## src/rtl/wptr_full_ctrl.sv

```systemverilog
// Write-side full/level controller for a Gray-pointer async FIFO.
// The read pointer is synchronized into the write clock. Full, level and almost-full are registered from the next write pointer.
module wptr_full_ctrl #(
    parameter int PTR_WIDTH    = 8,
    parameter int SYNC_STAGES  = 2,
    parameter int AFULL_THRESH = (1 << (PTR_WIDTH - 1)) - 2
) (
    input  logic                 clk,
    input  logic                 rst,
    input  logic [PTR_WIDTH-1:0] wgray_nxt,
    input  logic                 wr_en,
    input  logic [PTR_WIDTH-1:0] rgray_async,
    input  logic                 clr_ovf,
    output logic                 full,
    output logic                 almost_full,
    output logic [PTR_WIDTH-1:0] wr_level,
    output logic [PTR_WIDTH-1:0] rgray_sync,
    output logic                 overflow
);

    localparam int MSB = PTR_WIDTH - 1;
    localparam logic [PTR_WIDTH-1:0] AFULL_T = PTR_WIDTH'(AFULL_THRESH);

    function automatic logic [PTR_WIDTH-1:0] gray2bin(input logic [PTR_WIDTH-1:0] g);
        logic [PTR_WIDTH-1:0] b;
        b[MSB] = g[MSB];
        for (int i = MSB - 1; i >= 0; i--) begin
            b[i] = g[i] ^ b[i+1];
        end
        return b;
    endfunction

    logic [PTR_WIDTH-1:0] sync_q [SYNC_STAGES];
    logic                 full_q, full_d;
    logic                 afull_q, afull_d;
    logic [PTR_WIDTH-1:0] level_q, level_d;
    logic                 ovf_q, ovf_d;
    logic [PTR_WIDTH-1:0] full_pat;

    assign rgray_sync = sync_q[SYNC_STAGES-1];

    // A write pointer one full lap ahead of the read pointer differs in the top two Gray bits only.
    assign full_pat = {~rgray_sync[MSB:MSB-1], rgray_sync[MSB-2:0]};

    always_comb begin
        full_d  = (wgray_nxt == full_pat);
        level_d = gray2bin(wgray_nxt) - gray2bin(rgray_sync);
        afull_d = (level_d >= AFULL_T);
        ovf_d   = ovf_q;
        if (wr_en && full_q) begin
            ovf_d = 1'b1;
        end else if (clr_ovf) begin
            ovf_d = 1'b0;
        end
    end

    always_ff @(posedge clk) begin
        if (rst) begin
            for (int i = 0; i < SYNC_STAGES; i++) begin
                sync_q[i] <= '0;
            end
            full_q  <= 1'b0;
            afull_q <= 1'b0;
            level_q <= '0;
            ovf_q   <= 1'b0;
        end else begin
            sync_q[0] <= rgray_async;
            for (int i = 1; i < SYNC_STAGES; i++) begin
                sync_q[i] <= sync_q[i-1];
            end
            full_q  <= full_d;
            afull_q <= afull_d;
            level_q <= level_d;
            ovf_q   <= ovf_d;
        end
    end

    assign full        = full_q;
    assign almost_full = afull_q;
    assign wr_level    = level_q;
    assign overflow    = ovf_q;

endmodule

```

## config.mk

```make
export PLATFORM = ihp-sg13g2
export DESIGN_NAME = wptr_full_ctrl
export DESIGN_NICKNAME = d
export VERILOG_FILES = /design/src/rtl/wptr_full_ctrl.sv
export SDC_FILE = /design/constraint.sdc
export NUM_CORES = 1
export LEC_CHECK = 0
export ABC_CLOCK_PERIOD_IN_PS = 2550
export CORE_ASPECT_RATIO = 2
export CORE_UTILIZATION = 40
export DETAILED_ROUTE_END_ITERATION = 6
export DONT_BUFFER_PORTS = 1
export PLACE_DENSITY_LB_ADDON = 0.05
export SYNTH_ARGS = -nofsm -noshare
export SYNTH_HDL_FRONTEND = slang
export SYNTH_SLANG_ARGS = --single-unit
```

## constraint.sdc

```tcl
create_clock -name clk -period 2.55 [get_ports clk]
set_input_delay 0.255 -clock clk [delete_from_list [all_inputs] [get_ports clk]]
set_output_delay 0.255 -clock clk [all_outputs]
set_load 0.02 [all_outputs]
```

## ihp-sg13g2_excerpts/config.mk

```make
# Excerpt of ihp-sg13g2/config.mk
# The design's config.mk overrides what is set with ?=.
export DONT_USE_CELLS += \
sg13g2_lgcp_1 \
sg13g2_sighold \
sg13g2_slgcp_1 \
sg13g2_dfrbp_2
export IO_PLACER_V ?= Metal2
export IO_PLACER_H ?= Metal3
export MIN_ROUTING_LAYER    ?= Metal2
export MAX_ROUTING_LAYER    ?= Metal5
```

## ihp-sg13g2_excerpts/tech.lef

```lef
# Excerpt of ihp-sg13g2/lef/sg13g2_tech.lef
LAYER Metal1
  TYPE ROUTING ;
  DIRECTION HORIZONTAL ;
  PITCH 0.42 ;
  WIDTH 0.16 ;
END Metal1
LAYER Metal2
  TYPE ROUTING ;
  DIRECTION VERTICAL ;
  PITCH 0.48 ;
  WIDTH 0.20 ;
END Metal2
LAYER Metal3
  TYPE ROUTING ;
  DIRECTION HORIZONTAL ;
  PITCH 0.42 ;
  WIDTH 0.20 ;
END Metal3
LAYER Metal4
  TYPE ROUTING ;
  DIRECTION VERTICAL ;
  PITCH 0.48 ;
  WIDTH 0.20 ;
END Metal4
LAYER Metal5
  TYPE ROUTING ;
  DIRECTION HORIZONTAL ;
  PITCH 0.42 ;
  WIDTH 0.20 ;
END Metal5
# Excerpt of ihp-sg13g2/lef/sg13g2_stdcell.lef
SITE CoreSite
  CLASS CORE ;
  SIZE 0.48 BY 3.78 ;
END CoreSite
```

## ihp-sg13g2_excerpts/setRC.tcl

```tcl
# Excerpt of ihp-sg13g2/setRC.tcl
# Resistance in kohm and capacitance in pF, per um of wire. Final timing uses extracted values instead.
set_layer_rc -layer Metal2 -resistance 2.53519E-03 -capacitance 1.69121E-04
set_layer_rc -layer Metal3 -resistance 1.54329E-03 -capacitance 1.82832E-04
set_layer_rc -layer Metal4 -resistance 6.31424E-04 -capacitance 1.66454E-04
set_layer_rc -layer Metal5 -resistance 6.84051E-04 -capacitance 8.57431E-05
set_wire_rc -signal -resistance 2.07259E-03 -capacitance 1.73072E-04
set_wire_rc -clock -resistance 2.48603E-03 -capacitance 1.44812E-04
```

## ihp-sg13g2_excerpts/cells.lib

```liberty
/* Excerpt of the cell library that the flow read, with its values unchanged. Cells: for some kinds
   of gate, the type with the most instances after synthesis (run 1). It also covers part of the
   worst setup path after layout (run 1). Delay tables are given for some arcs of that path, cut to
   the rows and columns near its slews and loads. Where several tables fit an arc's edges, the
   slowest sets its delay; tables that set no delay on this path are left out. Other cells,
   attributes and tables are omitted. */
/* ihp-sg13g2/lib/sg13g2_stdcell_typ_1p20V_25C.lib */
library (sg13g2_stdcell_typ_1p20V_25C) {
  delay_model : table_lookup;
  capacitive_load_unit (1,pf);
  leakage_power_unit : "1pW";
  time_unit : "1ns";
  voltage_unit : "1V";
  input_threshold_pct_fall : 50;
  input_threshold_pct_rise : 50;
  nom_temperature : 25;
  nom_voltage : 1.2;
  output_threshold_pct_fall : 50;
  output_threshold_pct_rise : 50;
  slew_lower_threshold_pct_fall : 20;
  slew_lower_threshold_pct_rise : 20;
  slew_upper_threshold_pct_fall : 80;
  slew_upper_threshold_pct_rise : 80;
  operating_conditions (sg13g2_stdcell_typ_1p20V_25C) {
    process : 1;
    temperature : 25;
    voltage : 1.2;
  }
  lu_table_template (TIMING_DELAY_7x7ds1) {
    variable_1 : input_net_transition;
    variable_2 : total_output_net_capacitance;
  }
  cell (sg13g2_a221oi_1) {
    area : 14.5152;
    pin (Y) {
      direction : "output";
      function : "!((A1*A2)+(B1*B2)+C1)";
      timing () {
        related_pin : "B1";
        timing_sense : negative_unate;
        timing_type : combinational;
        when : "(A1 * !A2 * B2 * !C1)";
        cell_fall (TIMING_DELAY_7x7ds1) {
          index_1 ("0.0186, 0.0966");
          index_2 ("0.001, 0.0234");
          values ( \
            "0.0456987, 0.140543", \
            "0.0772352, 0.182867" \
          );
        }
      }
    }
    pin (A1) {
      direction : "input";
      capacitance : 0.00296655;
      rise_capacitance : 0.00294125;
      fall_capacitance : 0.00299185;
    }
    pin (A2) {
      direction : "input";
      capacitance : 0.00300247;
      rise_capacitance : 0.00305076;
      fall_capacitance : 0.00295419;
    }
    pin (B1) {
      direction : "input";
      capacitance : 0.00292453;
      rise_capacitance : 0.00291621;
      fall_capacitance : 0.00293285;
    }
    pin (B2) {
      direction : "input";
      capacitance : 0.00302059;
      rise_capacitance : 0.00308525;
      fall_capacitance : 0.00295594;
    }
    pin (C1) {
      direction : "input";
      capacitance : 0.0028559;
      rise_capacitance : 0.00293337;
      fall_capacitance : 0.00277843;
    }
  }
  cell (sg13g2_buf_1) {
    area : 7.2576;
    pin (X) {
      direction : "output";
      function : "A";
      timing () {
        related_pin : "A";
        timing_sense : positive_unate;
        timing_type : combinational;
        cell_fall (TIMING_DELAY_7x7ds1) {
          index_1 ("0.0966, 0.174");
          index_2 ("0.001, 0.0234");
          values ( \
            "0.0854813, 0.142136", \
            "0.105421, 0.163464" \
          );
        }
      }
    }
    pin (A) {
      direction : "input";
      capacitance : 0.00226339;
      rise_capacitance : 0.00229273;
      fall_capacitance : 0.00223405;
    }
  }
  cell (sg13g2_dfrbpq_1) {
    area : 48.9888;
    cell_leakage_power : 510.516;
    pin (Q) {
      direction : "output";
      function : "IQ";
      timing () {
        related_pin : "CLK";
        timing_sense : non_unate;
        timing_type : rising_edge;
        cell_rise (TIMING_DELAY_7x7ds1) {
          index_1 ("0.0186, 0.0966");
          index_2 ("0.039, 0.0648");
          values ( \
            "0.264872, 0.336742", \
            "0.303134, 0.374646" \
          );
        }
      }
    }
    pin (CLK) {
      direction : "input";
      capacitance : 0.00276968;
      rise_capacitance : 0.00296935;
      fall_capacitance : 0.00253673;
    }
    pin (D) {
      direction : "input";
      capacitance : 0.00141962;
      rise_capacitance : 0.00140953;
      fall_capacitance : 0.00142972;
    }
    pin (RESET_B) {
      direction : "input";
      capacitance : 0.00508666;
      rise_capacitance : 0.00509659;
      fall_capacitance : 0.00507838;
    }
    ff (IQ,IQN) {
      clear : "RESET_B'";
      clocked_on : "CLK";
      next_state : "D";
    }
  }
  cell (sg13g2_nand3_1) {
    area : 9.072;
    pin (Y) {
      direction : "output";
      function : "!(A*B*C)";
      timing () {
        related_pin : "C";
        timing_sense : negative_unate;
        timing_type : combinational;
        cell_fall (TIMING_DELAY_7x7ds1) {
          index_1 ("0.0966, 0.174, 0.3294");
          index_2 ("0.001, 0.0234, 0.039");
          values ( \
            "0.0828929, 0.223763, 0.317191", \
            "0.099889, 0.250183, 0.344842", \
            "0.123249, 0.295429, 0.395541" \
          );
        }
      }
    }
    pin (A) {
      direction : "input";
      capacitance : 0.00287977;
      rise_capacitance : 0.00291574;
      fall_capacitance : 0.0028438;
    }
    pin (B) {
      direction : "input";
      capacitance : 0.00300949;
      rise_capacitance : 0.00311491;
      fall_capacitance : 0.00290407;
    }
    pin (C) {
      direction : "input";
      capacitance : 0.00297917;
      rise_capacitance : 0.00310025;
      fall_capacitance : 0.00285809;
    }
  }
  cell (sg13g2_nor2b_1) {
    area : 9.072;
    cell_leakage_power : 130.258;
    pin (Y) {
      direction : "output";
      function : "!(A+!B_N)";
    }
    pin (A) {
      direction : "input";
      capacitance : 0.00292348;
      rise_capacitance : 0.00299738;
      fall_capacitance : 0.00284958;
    }
    pin (B_N) {
      direction : "input";
      capacitance : 0.00226593;
      rise_capacitance : 0.00229613;
      fall_capacitance : 0.00223574;
    }
  }
  cell (sg13g2_o21ai_1) {
    area : 9.072;
    pin (Y) {
      direction : "output";
      function : "!((A1+A2)*B1)";
      timing () {
        related_pin : "B1";
        timing_sense : negative_unate;
        timing_type : combinational;
        when : "(!A1 * A2)";
        cell_fall (TIMING_DELAY_7x7ds1) {
          index_1 ("0.0186, 0.0966, 0.174");
          index_2 ("0.001, 0.0234, 0.039");
          values ( \
            "0.0305325, 0.125421, 0.189685", \
            "0.0513187, 0.164905, 0.230136", \
            "0.0623565, 0.198658, 0.268314" \
          );
        }
      }
    }
    pin (A1) {
      direction : "input";
      capacitance : 0.00337155;
      rise_capacitance : 0.00346418;
      fall_capacitance : 0.00327892;
    }
    pin (A2) {
      direction : "input";
      capacitance : 0.0033406;
      rise_capacitance : 0.00352754;
      fall_capacitance : 0.00315366;
    }
    pin (B1) {
      direction : "input";
      capacitance : 0.00320963;
      rise_capacitance : 0.00329962;
      fall_capacitance : 0.00311964;
    }
  }
  cell (sg13g2_xnor2_1) {
    area : 14.5152;
    cell_leakage_power : 194.767;
    pin (Y) {
      direction : "output";
      function : "!(A^B)";
    }
    pin (A) {
      direction : "input";
      capacitance : 0.00562179;
      rise_capacitance : 0.00565498;
      fall_capacitance : 0.0055886;
    }
    pin (B) {
      direction : "input";
      capacitance : 0.00508831;
      rise_capacitance : 0.00510961;
      fall_capacitance : 0.00506701;
    }
  }
}
```

# Word-level counts from Yosys, hierarchy flattened
# Memory sizes are Yosys's and may differ from the RTL's.
# Cells that the tools add are included.
dict set report op_classes {
  add_sub_neg 1
  n_lt_le_gt_ge 1
  eq_ne 1
  mux 7
  n_bitwise 17
  reduce_logical 2
}
# cell n
set op_table {}
lappend op_table {{8-bit 2-to-1 mux} 2}
lappend op_table {{1-bit XOR} 14}
lappend op_table {{8-bit == test} 1}
lappend op_table {{8-bit by 7-bit greater-or-equal comparator with 1-bit output (second input constant)} 1}
lappend op_table {{8-bit subtractor} 1}
lappend op_table {{1-bit 2-to-1 mux} 5}
lappend op_table {{2-bit inverter} 1}
lappend op_table {{1-bit OR} 2}
lappend op_table {{2-bit nonzero test} 1}
lappend op_table {{1-bit logical AND} 1}
dict set report word_totals {
  ff_bits 11
  ramBits 16
  inputBits 20
  output_inout_bits 19
  word_cells 34
  mem_count 1
}
# name depth width read_ports rd_ports_with_merged_regs wr line
set memory_table {}
lappend memory_table {sync_q 2 8 2 0 2 33} ;# logic [PTR_WIDTH-1:0] sync_q [SYNC_STAGES];

# Depth between registers and ports, before layout
# Gate-level depths: netlist (run 1).
dict set report logic_depth {
  depth_word 9
  depth_mapped 11
}

# Worst setup path after synthesis (run 1)
# OpenSTA, ideal clock, no wires.
dict set report synth_timing {
  kind {register -> register}
  from {mem sync_q[1][6] (netlist: sync_q[0][14])}
  to {reg afull_q (netlist: almost_full)}
  setup_time_ns 0.117
  arrival_time_ns 1.912
  t_required_ns 2.433
  path_slack_ns 0.520
  stages_incl_launch_ff 11
  n_path_buf 0
  synth_period_minus_slack_ns 2.030
  cell_sequence {dfrbpq_1 xor2_1 xnor2_1 xnor2_1 a21oi_2 o21ai_1 nand2_1 a21o_1 or2_1 a221oi_1 a21o_1}
}
# item line
set synth_lines {}
lappend synth_lines {{start, declared} 33}
lappend synth_lines {{end signal, assigned} 72} ;# afull_q <= afull_d;
lappend synth_lines {{end, declared} 35} ;# logic afull_q, afull_d;

# Use of the excerpt's cells after synthesis (run 1)
# cell_type n area_um2
set synth_cells_by_type {}
lappend synth_cells_by_type {dfrbpq_1 27 1322.7}
lappend synth_cells_by_type {xnor2_1 27 391.9}
lappend synth_cells_by_type {nor2b_1 24 217.7}
lappend synth_cells_by_type {o21ai_1 21 190.5}
lappend synth_cells_by_type {buf_1 16 116.1}
lappend synth_cells_by_type {a221oi_1 9 130.6}
lappend synth_cells_by_type {nand3_1 6 54.4}
lappend synth_cells_by_type {{other types (21)} 104 1008.7}
lappend synth_cells_by_type {{all cells} 234 3432.7}

# Cell delays on the worst setup path of the routed design (run 1)
# With extracted wires. A load is pins plus wire; the timer also models wire resistance, so a delay can differ from the table's value at that load.
dict set report layout_path_start {
  kind {register -> register}
  launch_clock_arrival_ns 0.1902
}
# cell_type pins edges input_wire_delay_ns input_transition_ns fanout output_load_pF cell_delay_ns out_arrival_ns
set layout_arcs {}
lappend layout_arcs {dfrbpq_1 CLK->Q rise->rise 0.0000 0.0472 4 0.0501 0.3092 0.4993}
lappend layout_arcs {xor2_1 B->X rise->rise 0.0010 0.2077 5 0.0279 0.2908 0.7910}
lappend layout_arcs {xnor2_1 A->Y rise->rise 0.0003 0.2562 4 0.0261 0.2885 1.0798}
lappend layout_arcs {xor2_1 A->X rise->rise 0.0005 0.2518 2 0.0071 0.1882 1.2685}
lappend layout_arcs {o21ai_1 B1->Y rise->fall 0.0000 0.1077 6 0.0259 0.1801 1.4486}
lappend layout_arcs {buf_1 A->X fall->fall 0.0004 0.1640 2 0.0111 0.1289 1.5779}
lappend layout_arcs {a21oi_2 A1->Y fall->rise 0.0001 0.0465 3 0.0204 0.1099 1.6879}
lappend layout_arcs {nand3_1 C->Y rise->fall 0.0004 0.1131 1 0.0037 0.1039 1.7922}
lappend layout_arcs {nand2b_1 B->Y fall->rise 0.0000 0.0714 2 0.0122 0.0819 1.8741}
lappend layout_arcs {a221oi_1 B1->Y rise->fall 0.0002 0.0698 1 0.0048 0.0839 1.9581}
lappend layout_arcs {a221oi_1 B1->Y fall->rise 0.0001 0.1153 2 0.0145 0.2503 2.2085}
lappend layout_arcs {a21o_1 A1->X rise->rise 0.0002 0.2390 1 0.0021 0.1612 2.3700}
dict set report layout_capture {
  arrival_time_ns 2.3700
  t_required_ns 2.6264
  path_slack_ns 0.2564
}

==> summary.txt, run 1 <==
Outcome
  – Status: complete, no violations

Clocking
  – CTS Hold Bufs: 0
  – TritonCTS Sinks: 27
  – CTS HTree Levels: 2
  – CTS tree: built
  – Clk root buf: buf_4
  – Number of CTS-inserted buffers: 5
  – Setup bufs post-CTS: 0
  – Worst-case clock buffer depth: 2
  – Worst-Skew Late Latency: 0.19 ns
  – Clk slew on worst S/H paths: 0.05 ns
  – Post-CTS resize count: 0

Synth
  – Netlist cell types: 28
  – Syn Area/Cell: 14.7 um^2
  – Syn. warnings: 1
  – Sequential share of the synthesized area: 38.5%
  – Register bit count reported by yosys: 27
  – Mapped Area: 0.00343 mm^2
  – Cells after synthesis: 234

Placed design
  – Post-DP HPWL: 6130 um
  – Cell area after placement: 0.00361 mm^2
  – GP Congestion: 0.486
  – Port bufs: 0

Worst hold path
  – Worst Hold Class: in -> reg

Global route
  – Initial antenna violation count: 0
  – Pin count of the biggest net entering global routing: 28
  – First-pass GRT wire length: 11200 um
  – Vias in the first global route: 1559
  – Grt total ovfl: 0
  – GRT Util Overall: 6.32%

Setup path
  – Worst EP required: 2.63 ns
  – Worst Setup Start Kind: register
  – CP Class: reg -> reg
  – Worst-path fanout max: 6
  – Critical-path top delay cell: dfrbpq_1
  – Worst path arrival time: 2.37 ns
  – Highest cell delay on the worst timing path: 0.31 ns
  – Worst path cell trace: xor2_1, xnor2_1, xor2_1, o21ai_1, buf_1, a21oi_2, nand3_1, nand2b_1, a221oi_1, a221oi_1, a21o_1
  – Delay-heaviest family, CP: compound AO/OA/AOI/OAI gates
  – Crit path buffers/inverters: 1
  – Crit end category: register

Route
  – Via count: 1566
  – 1st-pass router iterations: 4
  – DR WL/cell: 27.5 um
  – Post-route DRC violation count: 0
  – Total Wirelength: 7310 um
  – Initial drt markers: 143
  – Remaining antenna violation count: 0
  – DR vias/cell: 5.89

Cells and area
  – Design Area, Final: 0.00368 mm^2
  – NumNets Final: 287
  – # diodes: 0
  – Layout area overhead: 7.29%
  – Share of cells above drive strength 1: 3.38%

STA
  – Max-slew violations: 0
  – Slew headroom: 88.6%
  – Highest Clock Rate: 436 MHz
  – # setup viols final: 0
  – RSZ-0062 raised after global routing: no
  – Max-fanout violation count: 0
  – Tmin final: 2.29 ns
  – Setup TNS: 0 ns
  – Fin. Hold Viols: 0
  – Clk_skew: 0.00380 ns
  – Final period util: 89.9%
  – Slew @ Worst Pin: 0.287 ns

Pwr
  – Pwr dens: 311 mW/mm^2
  – Leak: 297 nW
  – Worst IR Drop VDD: 0.00295 V
  – Total power: 1.15 mW

Die
  – Die area: 0.0167 mm^2
  – Die Ht: 166 um
  – Die width: 101 um
  – Initial core utilization: 41.2%
  – Tapcell Cnt: 0
  – Ports: 39
  – Core area: 0.00833 mm^2
  – Row count: 34

Job
  – Max-Cap Viols: 0
[through the flow]
stage / instances / hold WS, ns / worst slack (ns) / util (%)
floorplan: 260 / 0.246 / 0.520 / -
global placement: 260 / 0.249 / 0.288 / 43.3
detailed placement: 260 / 0.251 / 0.315 / 43.3
CTS: 266 / 0.109 / 0.287 / 44.2
global route: 266 / 0.104 / 0.0488 / 44.2
finish: 266 / 0.112 / 0.256 / 44.2
[final cells by class]
cell class	instances	area [um^2]
multi-input combinational	182	1930
clock buffer	5	72.6
sequential	27	1320
inverter	7	38.1
clock inverter	1	5.44
timing repair buffer	17	123
fill	543	4640
tie	27	196
[report_power, final]
group	total [mW]	internal [mW]	switching, mW
Sequential	0.669	0.631	0.0384
Clock	0.161	0.0737	0.0868
Combinational	0.315	0.128	0.187
Total	1.15	0.832	0.313
[Yosys cell counts (all sizes together)]
cell type	n	share of area [%]
xor2	9	3.8
a22oi	4	1.3
tiehi	1	0.21
inv	7	1.1
buf	17	4.1
and2	3	0.79
a21o	5	1.8
xnor2	27	11
a221oi	9	3.8
or2	4	1.1
nor2b	24	6.3
nand4	3	0.95
mux2	1	0.53
nor3	5	1.3
mux4	1	1.1
nor2	23	4.9
nor4	1	0.32
o21ai	21	5.5
nand3	6	1.6
and3	2	0.74
nand2b	5	1.3
dfrbpq	27	39
nand3b	2	0.74
nand2	18	3.8
a21oi	9	2.9
[layout by cell type, fill, tap and decap left out, types with 6 or more instances in the layout]
master / count
a21oi_1: 6
a221oi_1: 9
buf_1: 17
dfrbpq_1: 27
inv_1: 8
nand2_1: 18
nand3_1: 6
nor2_1: 23
nor2b_1: 24
o21ai_1: 21
tiehi: 27
xnor2_1: 27
xor2_1: 9
[cells by family after synthesis]
logic type,synth area share [%]
xor gates and xnor gates,15.2
and+or+nand+nor,23.9
buffers and inverters,5.18
DFF,38.5
other,0.211
muxes,1.64
AOI/OAI and AO/OA,15.3
[sequential cells by signal, summed over array words and instances, names as in the netlist]
name / cells
sync_q: 16
wr_level: 8
full: 1
overflow: 1
almost_full: 1
[path summary, 6_finish.rpt]
kind / from / end / slack (ns) / depth (start not counted)
worst max-delay path: sync_q[0][15]$_SDFF_PP0_ / almost_full$_SDFF_PP0_ / 0.26 / 11
worst min-delay path: rst / sync_q[0][0]$_SDFF_PP0_ / 0.11 / 1
worst max register to register: sync_q[0][15]$_SDFF_PP0_ / almost_full$_SDFF_PP0_ / 0.26 / 11
worst min register to register: sync_q[0][0]$_SDFF_PP0_ / sync_q[0][8]$_SDFF_PP0_ / 0.26 / 1
[routing by layer]
layer	wire [um]	GRT usage (%)	vias to the layer above
Metal2	4740	19.1	681
Metal3	2280	6.92	38
Metal5	0	0	-
Metal1	-	-	847
Metal4	299	0.357	0
No activity file was read; power rests on OpenSTA's default activity.
==> run 2: changes to the inputs <==
--- a/config.mk
+++ b/config.mk
@@ -5,11 +5,11 @@
 export SDC_FILE = /design/constraint.sdc
 export NUM_CORES = 1
 export LEC_CHECK = 0
-export ABC_CLOCK_PERIOD_IN_PS = 2550
-export CORE_ASPECT_RATIO = 2
-export CORE_UTILIZATION = 40
+export ABC_CLOCK_PERIOD_IN_PS = 2830
+export CORE_UTILIZATION = 55
 export DETAILED_ROUTE_END_ITERATION = 6
 export DONT_BUFFER_PORTS = 1
+export GPL_ROUTABILITY_DRIVEN = 0
 export PLACE_DENSITY_LB_ADDON = 0.05
 export SYNTH_ARGS = -nofsm -noshare
 export SYNTH_HDL_FRONTEND = slang
==> constraint.sdc (replaced) <==
create_clock -name clk -period 2.83 [get_ports clk]
set_input_delay 0.283 -clock clk [delete_from_list [all_inputs] [get_ports clk]]
set_output_delay 0.283 -clock clk [all_outputs]
set_load 0.02 [all_outputs]
==> run 2 against run 1 <==
Against the previous run:
- critical path depth decreased by 1
- clock power shrank 11%
- clock skew is 0.0027 ns higher
- global-route usage shrank 0.12 points
- sequential share of layout area grew 0.72 points
- highest routed layer is now Metal5
==> summary.txt, run 2 (synthesis results as in run 1) <==
Outcome
  – Status: complete, no violations

Pwr
  – Worst IR Drop VDD: 0.00182 V (-38%)
  – Total power: 1.01 mW (-12%)
  – Leak: 159 nW (-46%)
  – Pwr dens: 278 mW/mm^2 (-10%)

Setup path
  – CP endpoint: almost_full$_SDFF_PP0_
  – RR Endpoint: almost_full$_SDFF_PP0_
  – FF-to-FF setup slack: 0.57 ns (+0.31 ns)
  – Crit end category: register
  – Cells on worst reg2reg path: 10 (-1)
  – Worst Setup Start Kind: register
  – Reg2reg start: sync_q[0][15]$_SDFF_PP0_
  – Worst-path fanout max: 7 (+1)
  – Worst path arrival time: 2.35 ns (-0.02 ns)
  – Crit path from: sync_q[0][15]$_SDFF_PP0_
  – CP Class: reg -> reg
  – Worst EP required: 2.91 ns (+0.28 ns)

Worst hold path
  – Worst Hold Class: in -> reg

Global route
  – Initial antenna violation count: 0 (unchanged)
  – Vias in the first global route: 1468 (-5.8%)
  – First-pass GRT wire length: 8900 um (-20%)
  – GRT Util Overall: 6.20% (-0.12 points)
  – Grt total ovfl: 0 (unchanged)
  – Pin count of the biggest net entering global routing: 28 (unchanged)

Die
  – Core area: 0.00595 mm^2 (-29%)
  – Row count: 20 (-41%)
  – Tapcell Cnt: 0 (unchanged)
  – Ports: 39 (unchanged)
  – Initial core utilization: 57.7% (+16 points)
  – Die width: 114 um (+13%)
  – Die area: 0.0130 mm^2 (-22%)
  – Die Ht: 114 um (-31%)

Cells and area
  – Register area: 0.00132 mm^2 (unchanged)
  – NumNets Final: 277 (-3.5%)
  – Fillers: 332 (-39%)
  – Area occupied by multi-input gates: 0.00193 mm^2 (unchanged)
  – Largest Register: sync_q
  – Max reg flops: 16 (unchanged)
  – Share of cells above drive strength 1: 3.52% (+0.13 points)
  – Fin cells: 256 (-3.8%)
  – Most frequent cells in the layout: xnor2_1, dfrbpq_1, tiehi, nor2b_1, nor2_1
  – # diodes: 0 (unchanged)
  – Layout area overhead: 5.18%

Placed design
  – Post-Place Setup Slack: 0.572 ns (+0.257 ns)
  – Post-DP HPWL: 4360 um (-29%)
  – Placed insts: 250 (-3.8%)
  – Port bufs: 0 (unchanged)

STA
  – Highest Clock Rate: 442 MHz (+1.3%)
  – Clk_skew: 0.00647 ns (+0.00267 ns)
  – Final period util: 80.0% (-9.9 points)
  – Max-fanout violation count: 0 (unchanged)
  – Slew @ Worst Pin: 0.370 ns (+0.0838 ns)
  – RSZ-0062 raised after global routing: no
  – Slew headroom: 85.2% (-3.3 points)
  – Tmin final: 2.26 ns (-0.0290 ns)
  – PnR worst setup slack: 0.565 ns (+0.309 ns)
  – Max-slew violations: 0 (unchanged)
  – Setup TNS: 0 ns (unchanged)
  – Fin. Hold Viols: 0 (unchanged)
  – # setup viols final: 0 (unchanged)

Route
  – DR vias/cell: 5.84 (-0.80%)
  – Remaining antenna violation count: 0 (unchanged)
  – 1st-pass router iterations: 4 (unchanged)
  – Total Wirelength: 5520 um (-25%)
  – Initial drt markers: 48 (-66%)
  – Post-route DRC violation count: 0 (unchanged)
  – Via count: 1495 (-4.5%)
  – DR WL/cell: 21.6 um (-22%)

Clocking
  – TritonCTS Sinks: 27 (unchanged)
  – Worst-case clock buffer depth: 2 (unchanged)
  – Number of CTS-inserted buffers: 5 (unchanged)
  – Clk slew on worst S/H paths: 0.05 ns (about the same)
  – CTS tree: built
  – Setup bufs post-CTS: 0 (unchanged)
  – CTS HTree Levels: 2 (unchanged)
  – CTS Hold Bufs: 0 (unchanged)
  – Clk root buf: buf_4
  – Post-CTS resize count: 0 (unchanged)
  – Worst-Skew Late Latency: 0.20 ns (about the same)

Job
  – Max-Cap Viols: 0 (unchanged)
run 2: how the worst min path moves through the flow:
stage | start | end | slack [ns] | cells past startpoint
5_1_grt | rst | wr_level[1]$_SDFF_PP0_ | 0.12 | 1
6_report | rst | wr_level[0]$_SDFF_PP0_ | 0.14 | 1
2_1_floorplan | sync_q[0][2]$_SDFF_PP0_ | sync_q[0][10]$_SDFF_PP0_ | 0.25 | 1
4_1_cts | rst | overflow$_SDFFE_PP0P_ | 0.14 | 1
3_5_place_dp | sync_q[0][4]$_SDFF_PP0_ | sync_q[0][12]$_SDFF_PP0_ | 0.25 | 1
3_3_place_gp | sync_q[0][3]$_SDFF_PP0_ | sync_q[0][11]$_SDFF_PP0_ | 0.25 | 1
run 2: area by class of cell:
class	instances	share of cell area (%)
Clock buffer	5	2.01
Sequential cell	27	36.6
Timing Repair Buffer	7	1.41
Tie cell	27	5.43
Multi-Input combinational cell	182	53.3
Clock inverter	1	0.151
Inverter	7	1.06
run 2: report_power, final:
group	internal (mW)	switching (mW)
Sequential	0.569	0.0340
Combinational	0.108	0.150
Clock	0.0664	0.0779
Total	0.743	0.262
run 2: through the flow:
stage	util (%)	instance area (um^2)	hold WS, ns
after CTS	60.7	3610	0.136
after detailed placement	59.4	3530	0.247
final	60.7	3610	0.138
after global routing	60.7	3610	0.120
after floorplan	-	3620	0.246
after global placement	59.4	3530	0.245
run 2: per-layer routing:
metal	up-vias	global-route usage, %	wire [um]
Metal5	-	0	10
Metal4	2	0.0740	85
Metal3	24	10.2	2530
Metal2	646	15.1	2890
Metal1	823	-	-
run 2: worst max-delay path, cell delays in order (launching register included):
cell and delay (ns):
dfrbpq_1 0.29, xor2_1 0.29, xnor2_1 0.26, xor2_1 0.30, o21ai_1 0.26, a21o_1 0.18
nand2_1 0.06, a21oi_2 0.07, or2_1 0.12, a221oi_1 0.18, a21o_1 0.15
